$ cat src/rtl/data_mem_pkg.sv
// Shared constants and types for the data memory load/store controller.
// Holds the func3 encodings, the FSM state type and the byte-lane geometry.
package data_mem_pkg;

  localparam int LANES = 8;
  localparam int BUS_W = LANES * 8;

  localparam logic [2:0] F3_B  = 3'b000;
  localparam logic [2:0] F3_H  = 3'b001;
  localparam logic [2:0] F3_W  = 3'b010;
  localparam logic [2:0] F3_D  = 3'b011;
  localparam logic [2:0] F3_BU = 3'b100;
  localparam logic [2:0] F3_HU = 3'b101;
  localparam logic [2:0] F3_WU = 3'b110;

  typedef enum logic [1:0] {
    IDLE = 2'd0,
    REQ  = 2'd1,
    DONE = 2'd2
  } state_e;

  // Unshifted lane mask for an access size (func3[1:0]).
  function automatic logic [LANES-1:0] size_mask(input logic [1:0] size);
    case (size)
      2'b00:   size_mask = 8'h01;
      2'b01:   size_mask = 8'h03;
      2'b10:   size_mask = 8'h0F;
      default: size_mask = 8'hFF;
    endcase
  endfunction

endpackage

$ cat src/rtl/mem_align.sv
// Combinational lane steering: store byte enables and shifted data, load
// right-shift with sign/zero extension, and the misalignment/illegal flag.
module mem_align
  import data_mem_pkg::*;
(
  input  logic             st_we,
  input  logic [2:0]       st_func3,
  input  logic [2:0]       st_off,
  input  logic [BUS_W-1:0] st_wdata,
  input  logic [2:0]       ld_func3,
  input  logic [2:0]       ld_off,
  input  logic [BUS_W-1:0] ld_rdata,
  output logic [LANES-1:0] st_be,
  output logic [BUS_W-1:0] st_wdata_sh,
  output logic [BUS_W-1:0] ld_rdata_ext,
  output logic             misaligned
);

  logic [BUS_W-1:0] ld_shifted;

  // NOTE: every output gets a default first so no path can infer a latch.
  always_comb begin
    misaligned = 1'b0;
    case (st_func3[1:0])
      2'b01:   misaligned = st_off[0];
      2'b10:   misaligned = |st_off[1:0];
      2'b11:   misaligned = |st_off;
      default: misaligned = 1'b0;
    endcase
    // 111 is not a valid access, and stores have no unsigned variants.
    if (st_func3 == 3'b111 || (st_we && st_func3[2])) misaligned = 1'b1;

    st_be       = size_mask(st_func3[1:0]) << st_off;
    st_wdata_sh = st_wdata << {st_off, 3'b000};
  end

  always_comb begin
    ld_shifted = ld_rdata >> {ld_off, 3'b000};
    case (ld_func3)
      F3_B:    ld_rdata_ext = {{56{ld_shifted[7]}},  ld_shifted[7:0]};
      F3_H:    ld_rdata_ext = {{48{ld_shifted[15]}}, ld_shifted[15:0]};
      F3_W:    ld_rdata_ext = {{32{ld_shifted[31]}}, ld_shifted[31:0]};
      F3_BU:   ld_rdata_ext = {56'b0, ld_shifted[7:0]};
      F3_HU:   ld_rdata_ext = {48'b0, ld_shifted[15:0]};
      F3_WU:   ld_rdata_ext = {32'b0, ld_shifted[31:0]};
      default: ld_rdata_ext = ld_shifted;
    endcase
  end

endmodule

$ cat src/rtl/data_mem_ctrl.sv
// Load/store controller between the memory stage and a handshaked data port.
// Optional ack timeout is compiled in with `define DATA_MEM_CTRL_TIMEOUT_EN.
module data_mem_ctrl
  import data_mem_pkg::*;
#(
  parameter int ADDR_WIDTH     = 64,
  parameter int DATA_WIDTH     = 64,
  parameter int TIMEOUT_CYCLES = 255
) (
  input  logic                  i_clk,
  input  logic                  i_arst,
  input  logic                  i_mem_req,
  input  logic                  i_mem_we,
  input  logic [2:0]            i_func3,
  input  logic [ADDR_WIDTH-1:0] i_addr,
  input  logic [DATA_WIDTH-1:0] i_wdata,
  output logic                  o_stall,
  output logic [DATA_WIDTH-1:0] o_rdata,
  output logic                  o_misaligned,
  output logic                  o_bus_err,
  output logic                  o_ext_req,
  output logic                  o_ext_we,
  output logic [ADDR_WIDTH-1:0] o_ext_addr,
  output logic [DATA_WIDTH-1:0] o_ext_wdata,
  output logic [7:0]            o_ext_be,
  input  logic                  i_ext_ack,
  input  logic [DATA_WIDTH-1:0] i_ext_rdata
);

  state_e                state_q, state_d;
  logic                  ext_req_q, ext_req_d;
  logic                  ext_we_q, ext_we_d;
  logic [ADDR_WIDTH-1:0] ext_addr_q, ext_addr_d;
  logic [DATA_WIDTH-1:0] ext_wdata_q, ext_wdata_d;
  logic [7:0]            ext_be_q, ext_be_d;
  logic [2:0]            func3_q, func3_d;
  logic [2:0]            off_q, off_d;
  logic [DATA_WIDTH-1:0] rdata_q, rdata_d;

`ifdef DATA_MEM_CTRL_TIMEOUT_EN
  localparam int CNT_W = $clog2(TIMEOUT_CYCLES + 1);
  logic [CNT_W-1:0] cnt_q, cnt_d;
  logic             bus_err_q, bus_err_d;
`endif

  logic [7:0]            be_w;
  logic [DATA_WIDTH-1:0] wdata_sh_w;
  logic [DATA_WIDTH-1:0] rdata_ext_w;
  logic                  misaligned_w;
  logic                  issue;

  // Store side sees the live request; load side sees the latched access.
  mem_align u_align (
    .st_we        (i_mem_we),
    .st_func3     (i_func3),
    .st_off       (i_addr[2:0]),
    .st_wdata     (i_wdata),
    .ld_func3     (func3_q),
    .ld_off       (off_q),
    .ld_rdata     (i_ext_rdata),
    .st_be        (be_w),
    .st_wdata_sh  (wdata_sh_w),
    .ld_rdata_ext (rdata_ext_w),
    .misaligned   (misaligned_w)
  );

  assign issue = i_mem_req && !misaligned_w;

  always_comb begin
    state_d     = state_q;
    ext_req_d   = ext_req_q;
    ext_we_d    = ext_we_q;
    ext_addr_d  = ext_addr_q;
    ext_wdata_d = ext_wdata_q;
    ext_be_d    = ext_be_q;
    func3_d     = func3_q;
    off_d       = off_q;
    rdata_d     = rdata_q;
`ifdef DATA_MEM_CTRL_TIMEOUT_EN
    cnt_d       = cnt_q;
    bus_err_d   = 1'b0;
`endif

    case (state_q)
      IDLE: begin
        if (issue) begin
          state_d     = REQ;
          ext_req_d   = 1'b1;
          ext_we_d    = i_mem_we;
          ext_addr_d  = {i_addr[ADDR_WIDTH-1:3], 3'b000};
          ext_wdata_d = wdata_sh_w;
          ext_be_d    = be_w;
          func3_d     = i_func3;
          off_d       = i_addr[2:0];
`ifdef DATA_MEM_CTRL_TIMEOUT_EN
          cnt_d       = '0;
`endif
        end
      end
      REQ: begin
        if (i_ext_ack) begin
          state_d   = DONE;
          ext_req_d = 1'b0;
          rdata_d   = ext_we_q ? '0 : rdata_ext_w;
`ifdef DATA_MEM_CTRL_TIMEOUT_EN
        end else if (cnt_q == CNT_W'(TIMEOUT_CYCLES - 1)) begin
          // Last allowed wait cycle without ack: give up and flag the error.
          state_d   = DONE;
          ext_req_d = 1'b0;
          rdata_d   = '0;
          bus_err_d = 1'b1;
        end else begin
          cnt_d     = cnt_q + 1'b1;
`endif
        end
      end
      // The pipeline advances out of DONE; the lingering request is not reissued.
      default: state_d = IDLE;
    endcase
  end

  // NOTE: sequential state uses non-blocking assignments only, so every flop
  // samples the pre-edge values regardless of statement order.
  always_ff @(posedge i_clk) begin
    if (!i_arst) begin
      // NOTE: every register here is control or a small datapath latch, so all
      // of them take a reset value; nothing is left to power-up state.
      state_q     <= IDLE;
      ext_req_q   <= 1'b0;
      ext_we_q    <= 1'b0;
      ext_addr_q  <= '0;
      ext_wdata_q <= '0;
      ext_be_q    <= '0;
      func3_q     <= '0;
      off_q       <= '0;
      rdata_q     <= '0;
`ifdef DATA_MEM_CTRL_TIMEOUT_EN
      cnt_q       <= '0;
      bus_err_q   <= 1'b0;
`endif
    end else begin
      state_q     <= state_d;
      ext_req_q   <= ext_req_d;
      ext_we_q    <= ext_we_d;
      ext_addr_q  <= ext_addr_d;
      ext_wdata_q <= ext_wdata_d;
      ext_be_q    <= ext_be_d;
      func3_q     <= func3_d;
      off_q       <= off_d;
      rdata_q     <= rdata_d;
`ifdef DATA_MEM_CTRL_TIMEOUT_EN
      cnt_q       <= cnt_d;
      bus_err_q   <= bus_err_d;
`endif
    end
  end

  assign o_stall      = (state_q == IDLE && issue) || (state_q == REQ);
  assign o_misaligned = i_mem_req && misaligned_w;
  assign o_rdata      = rdata_q;
  assign o_ext_req    = ext_req_q;
  assign o_ext_we     = ext_we_q;
  assign o_ext_addr   = ext_addr_q;
  assign o_ext_wdata  = ext_wdata_q;
  assign o_ext_be     = ext_be_q;
`ifdef DATA_MEM_CTRL_TIMEOUT_EN
  assign o_bus_err    = bus_err_q;
`else
  assign o_bus_err    = 1'b0;
`endif

endmodule

$ cat config.mk
export PLATFORM = asap7
export DESIGN_NAME = data_mem_ctrl
export DESIGN_NICKNAME = d
export VERILOG_FILES = /design/src/rtl/data_mem_pkg.sv /design/src/rtl/mem_align.sv /design/src/rtl/data_mem_ctrl.sv
export SDC_FILE = /design/constraint.sdc
export NUM_CORES = 1
export LEC_CHECK = 0
export ABC_AREA = 1
export BUFFER_PORTS_ARGS = -buffer_cell BUFx2_ASAP7_75t_R
export CORE_UTILIZATION = 50
export CORNER = WC
export DETAILED_ROUTE_END_ITERATION = 12
export PLACE_DENSITY_LB_ADDON = 0.15
export SLEW_MARGIN = 10
export SYNTH_ARGS = -nofsm -noshare
export SYNTH_HDL_FRONTEND = slang
export SYNTH_SLANG_ARGS = --single-unit
$ cat constraint.sdc
# times in ps, capacitances in fF
create_clock -name i_clk -period 705 [get_ports i_clk]
set_clock_uncertainty 15 [all_clocks]
set_input_delay 35.25 -clock i_clk [delete_from_list [all_inputs] [get_ports i_clk]]
set_output_delay 35.25 -clock i_clk [all_outputs]
set_load 2 [all_outputs]
==> results.md, run 1 <==
- Initial DRT Pass Iterations: 4
- Post-synth ARST share: 0
- Initial DRC Count: 436
- I/O pins: 405
- Final Hold Fails: 0
- Pre-CTS WS: 118 ps
- Hpwl dp: 4030 um
- Congestion Overflow GR: 0
- FILL cells: 1984
- Synthesis Warnings: 1
- Sequential area share after synthesis: 0.311
- Pwr dens: 3020 nW/um^2
- GRT Util Overall: 0.147
- Slowest cell on the critical path: DFFHQNx3
- Die Height: 21.7 um
- Min Tclk post-route: 611 ps
- Reg2reg start: off_q[1]
- Final instance area: 263 um^2
- Clock sinks: 207
- Distinct cells, synth: 30
- Clock Path Buffers: 3
- Clock transition at path regs: 24 ps
- Cell Area, Synth: 194 um^2
- Final setup violation count: 0
- Worst hold stages: 8
- Clk root buf: BUFx4
- Gates resized, CTS repair: 0
- Crit path max-delay family: compound AO/OA/AOI/OAI gates
- Flops & latches, synth: 207
- Max Cap Violations: 0
- CP startpoint: off_q[1]
- CTS tree: done
- Ratio of cells with drive above 1 in the final layout: 0.515
- Reg2Reg Depth: 8
- Setup WS post-layout: 94.3 ps
- Input/output buffers: 400
- Max stage delay on crit path: 148 ps
- Largest net degree at the start of global routing: 100
- Vias per std cell: 6.84
- VDD IR max: 1.42 mV
- Routed WL: 6090 um
- Antenna diode count: 0
- Min Hold Slack: 7.11 ps
- Latest clock arrival within the worst-skew pair: 148 ps
- Area of the core: 382 um^2
- Type of origin of the critical path: register
- Most common cell after layout, fill and taps aside: BUFx2
- DR WL/cell: 2.24 um
- Total negative slack: 0 ps
- Row count: 72
- Die Width: 21.7 um
- Status: finished, final reports clean
- Gpl congestion: 0.584
- Synthesized instance count: 1727
- Area of the multi-input gates: 110 um^2
- RSZ-0062 raised after global routing: false
- Fin util: 0.689
- Initial Util: 0.507
- Critical Path End Type: register
- Placed Area: 219 um^2
- Register area: 60.4 um^2
- Top post-synthesis cells by area: DFFHQNx1, OA21x2, AOI21x1, AO21x1, OAI21x1
- Share of the synthesized area in the top cell type: 0.311
- Vias in the first global route: 17315
- DRC: 0
- Fmax: 1.64 GHz
- Total CTS buffers: 27
- Critical path required time: 804 ps
- Dominant synthesized flop cell: DFFHQNx1
- Crit path buffers/inverters: 2
- WP data arrival: 710 ps
- Mean Syn Cell Area: 0.112 um^2
- Critical-path maximum fanout: 29
- Worst R2R Setup Slack: 94 ps
- Via count: 18588
- First-pass GRT wire length: 8970 um
- Slew Viols, Final: 0
- Worst setup endpoint: o_rdata[60]
- Die area: 470 um^2
- CTS H-tree depth: 1
- Worst R2R End: o_rdata[60]
- Hold Path Class: input port to register
- Final period utilization: 0.866
- Commonest non-fill, non-tap cells in the layout: BUFx2, INVx1, OA21x2, DFFHQNx1, AO21x1
- Worst path cell trace: INVx3, OAI21x1, AOI21x1, OAI21x1, NAND3x1, BUFx3, OAI21x1, AOI21x1
- Rel. slew slack: 0.157
- Crit Path Class: register to register
- Synth-to-Final Area Change: 35.8%
- Post-CTS Setup Inserts: 0
- Post-route ant nets: 0
- Cell taking the most area after synthesis: DFFHQNx1
- Top cell by count, worst path: OAI21x1
- P_leak: 3.53 uW
- Worst slew pin tran: 270 ps
- Nets: 2754
- Crit path depth: 8
[worst min path at each step]
stage                    start         endpoint  slack (ps)
2_1_floorplan       i_wdata[0]  o_ext_wdata[32]          30
3_3_place_gp        i_addr[18]   o_ext_addr[18]          63
3_5_place_dp        i_addr[23]   o_ext_addr[23]          63
4_1_cts             i_addr[10]   o_ext_addr[10]         -21
5_1_grt                 i_arst        o_ext_req          -2
6_report       i_ext_rdata[28]      o_rdata[20]           7
[Yosys cell counts, types with 2 or more instances]
cell,instances
INVx1,275
AND2x2,88
INVx2,2
OAI21x1,112
BUFx2,125
OR3x1,16
NAND2x1,147
NAND3x1,4
AOI22x1,11
OAI22x1,13
AOI21x1,127
OA21x2,221
NOR2x1,109
BUFx5,3
DFFHQNx1,207
AND3x1,41
OA211x2,15
AO21x1,169
AOI211x1,20
BUFx3,12
[flip-flops by register name (all words and copies together), names as in the netlist]
name	cells
func3_q	3
o_ext_addr	61
o_ext_be	8
o_ext_req	1
o_ext_wdata	64
o_ext_we	1
o_rdata	64
off_q	3
state_q	2
[worst reg2reg max path, stage by stage (launching register included)]
cell      delay (ps)
DFFHQNx3         148
INVx3             51
OAI21x1           34
AOI21x1           30
OAI21x1           58
NAND3x1           64
BUFx3             98
OAI21x1           55
AOI21x1           23
[report_power, final]
part           switching [uW]  leakage (uW)  internal [uW]  total (uW)
logic                     131          2.87            121         255
clock network             103         0.120            134         237
registers                7.27         0.542            296         304
[kinds of logic (layout without fill, tap and decap cells)]
group           Yosys count  in the layout  share of synthesized area
flops                   207            207                      0.311
compound gates          689            689                      0.382
other cells               1              4                   0.000226
buf+inv                 420           1262                      0.119
simple gates            410            410                      0.187
[per-layer routing]
metal / routed length (um) / GRT usage / vias up
M6: 0 / 0 / 0
M2: 1890 / 0.289 / 9734
M7: 0 / 0 / -
M5: 345 / 0.0471 / 0
M3: 3230 / 0.332 / 1285
M1: - / - / 7240
M4: 619 / 0.0397 / 329
[through the flow]
step	power, uW	cells
detailed placement	521	2157
global placement	520	2157
floorplan	472	1730
CTS	786	2646
global route	818	2716
finish	796	2716
[timing repair]
item	in CTS	in global routing
endpoints found under the hold margin	197	63
hold buffers	442	70
endpoints found under the setup margin	0	0
[area by class of cell]
cell class                      instances  area share
Tap cell                              144      0.0159
Clock buffer                           45      0.0246
Clock inverter                          2    0.000720
Inverter                              277      0.0471
Multi-Input combinational cell       1099       0.419
Sequential cell                       207       0.229
Timing Repair Buffer                  938       0.262
Tie cell                                4    0.000665
Power figures use the tool's default switching activity.
==> inputs of run 2 (changes only) <==
Settings changed: CELL_PAD_IN_SITES_DETAIL_PLACEMENT from default to 0, CELL_PAD_IN_SITES_GLOBAL_PLACEMENT from default to 1, CORE_UTILIZATION 50 to 44.
==> results.md, run 2 (synthesized netlist as in run 1, its figures left out) <==
- Rel. slew slack: 0.0893 (-0.0678)
- Die Height: 23.0 um (+6.0%)
- Nets: 2800 (+1.7%)
- Die area: 528 um^2 (+12%)
- Most common cell after layout, fill and taps aside: BUFx2
- Total CTS buffers: 28 (+3.7%)
- Clock transition at path regs: 25 ps (about the same)
- Latest clock arrival within the worst-skew pair: 153 ps (+5 ps)
- Commonest non-fill, non-tap cells in the layout: BUFx2, INVx1, OA21x2, DFFHQNx1, AO21x1
- Crit Path Class: register to register
- Final setup violation count: 0 (unchanged)
- Gpl congestion: 0.562 (-3.8%)
- Combinational Power Share: 0.321 (about the same)
- Final Hold Fails: 0 (unchanged)
- Psw: 244 uW (+1.1%)
- Initial Util: 0.445 (-0.0623)
- M3 wire len: 3410 um (+5.6%)
- Pwr dens: 3030 nW/um^2 (+0.15%)
- DRC: 0 (unchanged)
- Clk root buf: BUFx4
- Row count: 77 (+6.9%)
- Vias in the first global route: 17174 (-0.81%)
- Int Pwr: 562 uW (+1.9%)
- Critical Path End Type: register
- Fmax: 1.63 GHz (-0.49%)
- Hpwl dp: 4280 um (+6.3%)
- Reg2Reg Depth: 10 (+2)
- Worst R2R End: o_rdata[8]
- Die Width: 23.0 um (+6.0%)
- Max Used Layer: M5
- Reg2reg start: off_q[0]
- Hold Path Class: input port to register
- Type of origin of the critical path: register
- Final period utilization: 0.870 (+0.00430)
- Antenna diode count: 0 (unchanged)
- Worst hold stages: 8 (unchanged)
- M4 WL: 565 um (-8.7%)
- Status: finished, final reports clean
- Setup WS post-layout: 91.3 ps (-3.03 ps)
- Area of the core: 436 um^2 (+14%)
- RSZ-0062 raised after global routing: false
- P_leak: 3.58 uW (+1.4%)
- VDD IR max: 1.48 mV (+4.2%)
- Clock sinks: 207 (unchanged)
- DR WL/cell: 2.26 um (+0.73%)
- Sw Ratio: 0.302 (-0.00162)
- Total negative slack: 0 ps (unchanged)
- Ratio of cells with drive above 1 in the final layout: 0.522 (+0.00725)
- DRT M2 WL: 2040 um (+7.8%)
- Clock power frac: 0.303 (+0.005)
- Congestion Overflow GR: 0 (unchanged)
- Via count: 18564 (-0.13%)
- Worst slew pin tran: 291 ps (+21.7 ps)
- Input/output buffers: 400 (unchanged)
- First-pass GRT wire length: 9060 um (+1.0%)
- Worst R2R Setup Slack: 91 ps (-3 ps)
- CTS tree: done
- Slew Viols, Final: 0 (unchanged)
- Min Tclk post-route: 614 ps (+3.03 ps)
- Synth-to-Final Area Change: 37.9%
- Routed WL: 6240 um (+2.5%)
- Gates resized, CTS repair: 0 (unchanged)
- Max Cap Violations: 0 (unchanged)
- Min-Delay Startpoint: i_ext_rdata[43]
- Clock Path Buffers: 3 (unchanged)
- Initial DRT Pass Iterations: 4 (unchanged)
- Pre-CTS WS: 141 ps (+23.6 ps)
- Critical-path maximum fanout: 71 (+140%)
- Hold endpoint: o_rdata[35]
- Vias per std cell: 6.71 (-1.9%)
- Initial DRC Count: 358 (-18%)
- CTS H-tree depth: 1 (unchanged)
- GRT Util Overall: 0.134 (-0.0125)
- I/O pins: 405 (unchanged)
- Critical path required time: 814 ps (+9 ps)
- WP data arrival: 722 ps (+12 ps)
- Seq pwr share: 0.376 (-0.006)
- Largest net degree at the start of global routing: 109 (+9.0%)
- Post-route ant nets: 0 (unchanged)
[run 2: worst max-delay path by stage]
stage,cells after the start,slack [ps],to,from
after floorplan,9,237,o_rdata[33],off_q[0]
after global placement,8,148,o_ext_addr[52],i_addr[1]
after detailed placement,8,141,o_rdata[62],off_q[1]
after CTS,6,90,o_stall,state_q[1]
after global routing,6,66,o_stall,state_q[1]
final,10,91,o_rdata[8],off_q[0]
[run 2: cell type report]
class | instances | area [um^2]
fillers | 2472 | 168
multi-input cells | 1099 | 110
repair buffers | 983 | 72.3
flip-flops and latches | 207 | 60.4
inverters | 277 | 12.4
clock buffers | 36 | 6.34
well taps | 154 | 4.49
clock inverters | 5 | 0.642
tie cells | 4 | 0.175
[run 2: per-stage QoR]
stage	hold slack (ps)	total power (uW)	instance area (um^2)	utilization	instances
floorplan	29.7	472	194	-	1730
global route	0.00654	833	267	0.613	2765
detailed placement	62.9	523	220	0.505	2169
CTS	-25.5	800	259	0.595	2653
finish	4.57	809	267	0.613	2765
global placement	62.8	522	220	0.505	2169
[run 2: power by group through the flow]
stage / sequential (uW) / combinational (uW) / clock, uW
final: 304 / 260 / 245
after detailed placement: 313 / 210 / 0
after floorplan: 311 / 161 / 0
after global routing: 305 / 270 / 258
after global placement: 313 / 209 / 0
after CTS: 304 / 249 / 247
[run 2: routing by layer]
metal / GRT usage / vias to the layer above
M1: - / 7325
M2: 0.264 / 9821
M3: 0.314 / 1126
M4: 0.0370 / 292
M5: 0.0284 / 0
M6: 0 / 0
M7: 0 / -
[run 2: critical path, stage by stage (launching register included)]
cell and delay [ps]:
DFFHQNx3 136, BUFx5 119, NOR2x1 52, AO21x1 49
OAI22x1 25, BUFx2 40, OAI21x1 13, BUFx2 39
OAI21x1 19, NAND2x1 21, AOI21x1 21
[run 2: repair_timing]
action | in CTS | in global routing
hold endpoints to repair | 200 | 65
setup buffers | 0 | 0
hold buffers | 443 | 112
==> inputs of run 3 (changes only) <==
Clock period 705 ps to 780 ps, I/O delays scaled along.
==> results.md, run 3 (synthesized netlist as in run 1, its figures left out) <==
- Placed Cells: 2170 (+0.046%)
- Initial Util: 0.445 (unchanged)
- Nets: 2705 (-3.4%)
- M3 wire len: 3250 um (-4.8%)
- Area of the core: 436 um^2 (unchanged)
- Tot Pwr: 709 uW (-12%)
- M4 WL: 499 um (-12%)
- P_leak: 3.48 uW (-2.6%)
- Commonest non-fill, non-tap cells in the layout: BUFx2, INVx1, OA21x2, DFFHQNx1, AO21x1
- VDD IR max: 1.32 mV (-11%)
- Max stage delay on crit path: 180 ps (+44 ps)
- Max Used Layer: M5
- GRT Util Overall: 0.135 (+0.000855)
- Largest net degree at the start of global routing: 109 (unchanged)
- RSZ-0062 raised after global routing: false
- Worst slew pin tran: 272 ps (-19.0 ps)
- Rel. slew slack: 0.149 (+0.0593)
- CTS tree: done
- Crit path buffers/inverters: 2 (-1)
- Input/output buffers: 400 (unchanged)
- Critical path required time: 880 ps (+66 ps)
- Clock sinks: 207 (unchanged)
- I/O pins: 405 (unchanged)
- Congestion Overflow GR: 0 (unchanged)
- Vias in the first global route: 17211 (+0.22%)
- CTS H-tree depth: 1 (unchanged)
- Die Width: 23.0 um (unchanged)
- Hold Path Class: input port to register
- Antenna diode count: 0 (unchanged)
- Initial DRT Pass Iterations: 4 (unchanged)
- Clock Path Buffers: 3 (unchanged)
- DRC: 0 (unchanged)
- Gpl congestion: 0.572 (+1.7%)
- Clock transition at path regs: 25 ps (about the same)
- WP data arrival: 740 ps (+18 ps)
- Fin util: 0.597 (-0.0166)
- Most common cell after layout, fill and taps aside: BUFx2
- Via count: 18126 (-2.4%)
- DR WL/cell: 2.27 um (+0.43%)
- Ratio of cells with drive above 1 in the final layout: 0.505 (-0.0169)
- Total CTS buffers: 27 (-3.6%)
- Routed WL: 6070 um (-2.8%)
- Vias per std cell: 6.77 (+0.89%)
- Row count: 77 (unchanged)
- Die Height: 23.0 um (unchanged)
- Slowest cell on the critical path: DFFHQNx3
- Initial DRC Count: 359 (+0.28%)
- Total negative slack: 0 ps (unchanged)
- Min Hold Slack: 7.70 ps (+3.13 ps)
- First-pass GRT wire length: 9150 um (+1.0%)
- Crit Path Class: register to register
- Hpwl dp: 4280 um (about the same)
- Post-route ant nets: 0 (unchanged)
- Type of origin of the critical path: register
- Critical Path End Type: register
- Top cell by count, worst path: OAI21x1
- Min Tclk post-route: 640 ps (+26.6 ps)
- Slew Viols, Final: 0 (unchanged)
- Worst path cell trace: INVx2, AND2x2, OAI21x1, AOI21x1, OAI21x1, NAND3x1, BUFx3, OAI21x1, AOI21x1
- DRT M2 WL: 2040 um (about the same)
- Synth-to-Final Area Change: 34.1%
- Die area: 528 um^2 (unchanged)
- Layout Cells excl Fill: 2676 (-3.2%)
- Crit path max-delay family: flip-flops
- Final setup violation count: 0 (unchanged)
- Latest clock arrival within the worst-skew pair: 152 ps (about the same)
- Clk root buf: BUFx4
- Max Cap Violations: 0 (unchanged)
- Fmax: 1.56 GHz (-4.2%)
- Critical-path maximum fanout: 34 (-52%)
- Pwr dens: 2730 nW/um^2 (-9.9%)
- Status: finished, final reports clean
- Final Hold Fails: 0 (unchanged)
- Final period utilization: 0.821 (-0.0495)
[run 3: worst paths after layout]
kind,start,to,slack (ps),depth (start not counted)
setup / recovery,off_q[0],o_rdata[56],140,9
hold / removal,i_wdata[14],o_ext_wdata[14],8,6
setup reg to reg,off_q[0],o_rdata[56],140,9
hold reg to reg,o_ext_be[6],o_ext_be[6],64,1
[run 3: repair_timing]
action,CTS,global route
setup buffers,0,0
hold endpoints to repair,190,16
hold buffers,444,15
setup endpoints to repair,0,0
gates resized for setup,0,0
[run 3: metrics by stage]
stage / cell area, um^2 / worst slack (ps)
after CTS: 258 / 146
after floorplan: 194 / 312
final: 260 / 140
after global placement: 220 / 166
after global routing: 260 / 121
after detailed placement: 220 / 156
[run 3: routing by layer]
layer,global-route usage,vias up
M1,-,7141
M2,0.270,9725
M3,0.309,967
M4,0.0343,293
M5,0.0366,0
M6,0,0
M7,0,-
[run 3: where the power goes]
part	leakage (uW)	total [uW]	switching, uW	internal (uW)
Sequential	0.542	275	6.73	268
Combinational	2.83	227	117	107
Clock	0.115	207	92.4	115
[run 3: final cells by class]
type / count / area, um^2
tie: 4 / 0.175
inverter: 277 / 12.4
clock inverter: 3 / 0.262
timing repair buffer: 889 / 65.7
fill: 2453 / 176
clock buffer: 43 / 6.15
multi-input combinational: 1099 / 110
sequential: 207 / 60.4
tap: 154 / 4.49
[run 3: worst min-delay path, delay by kind of cell]
kind,cells,cell delay (ps)
AOI/OAI and AO/OA,3,83
buffers and inverters,2,50
and+or+nand+nor,1,23
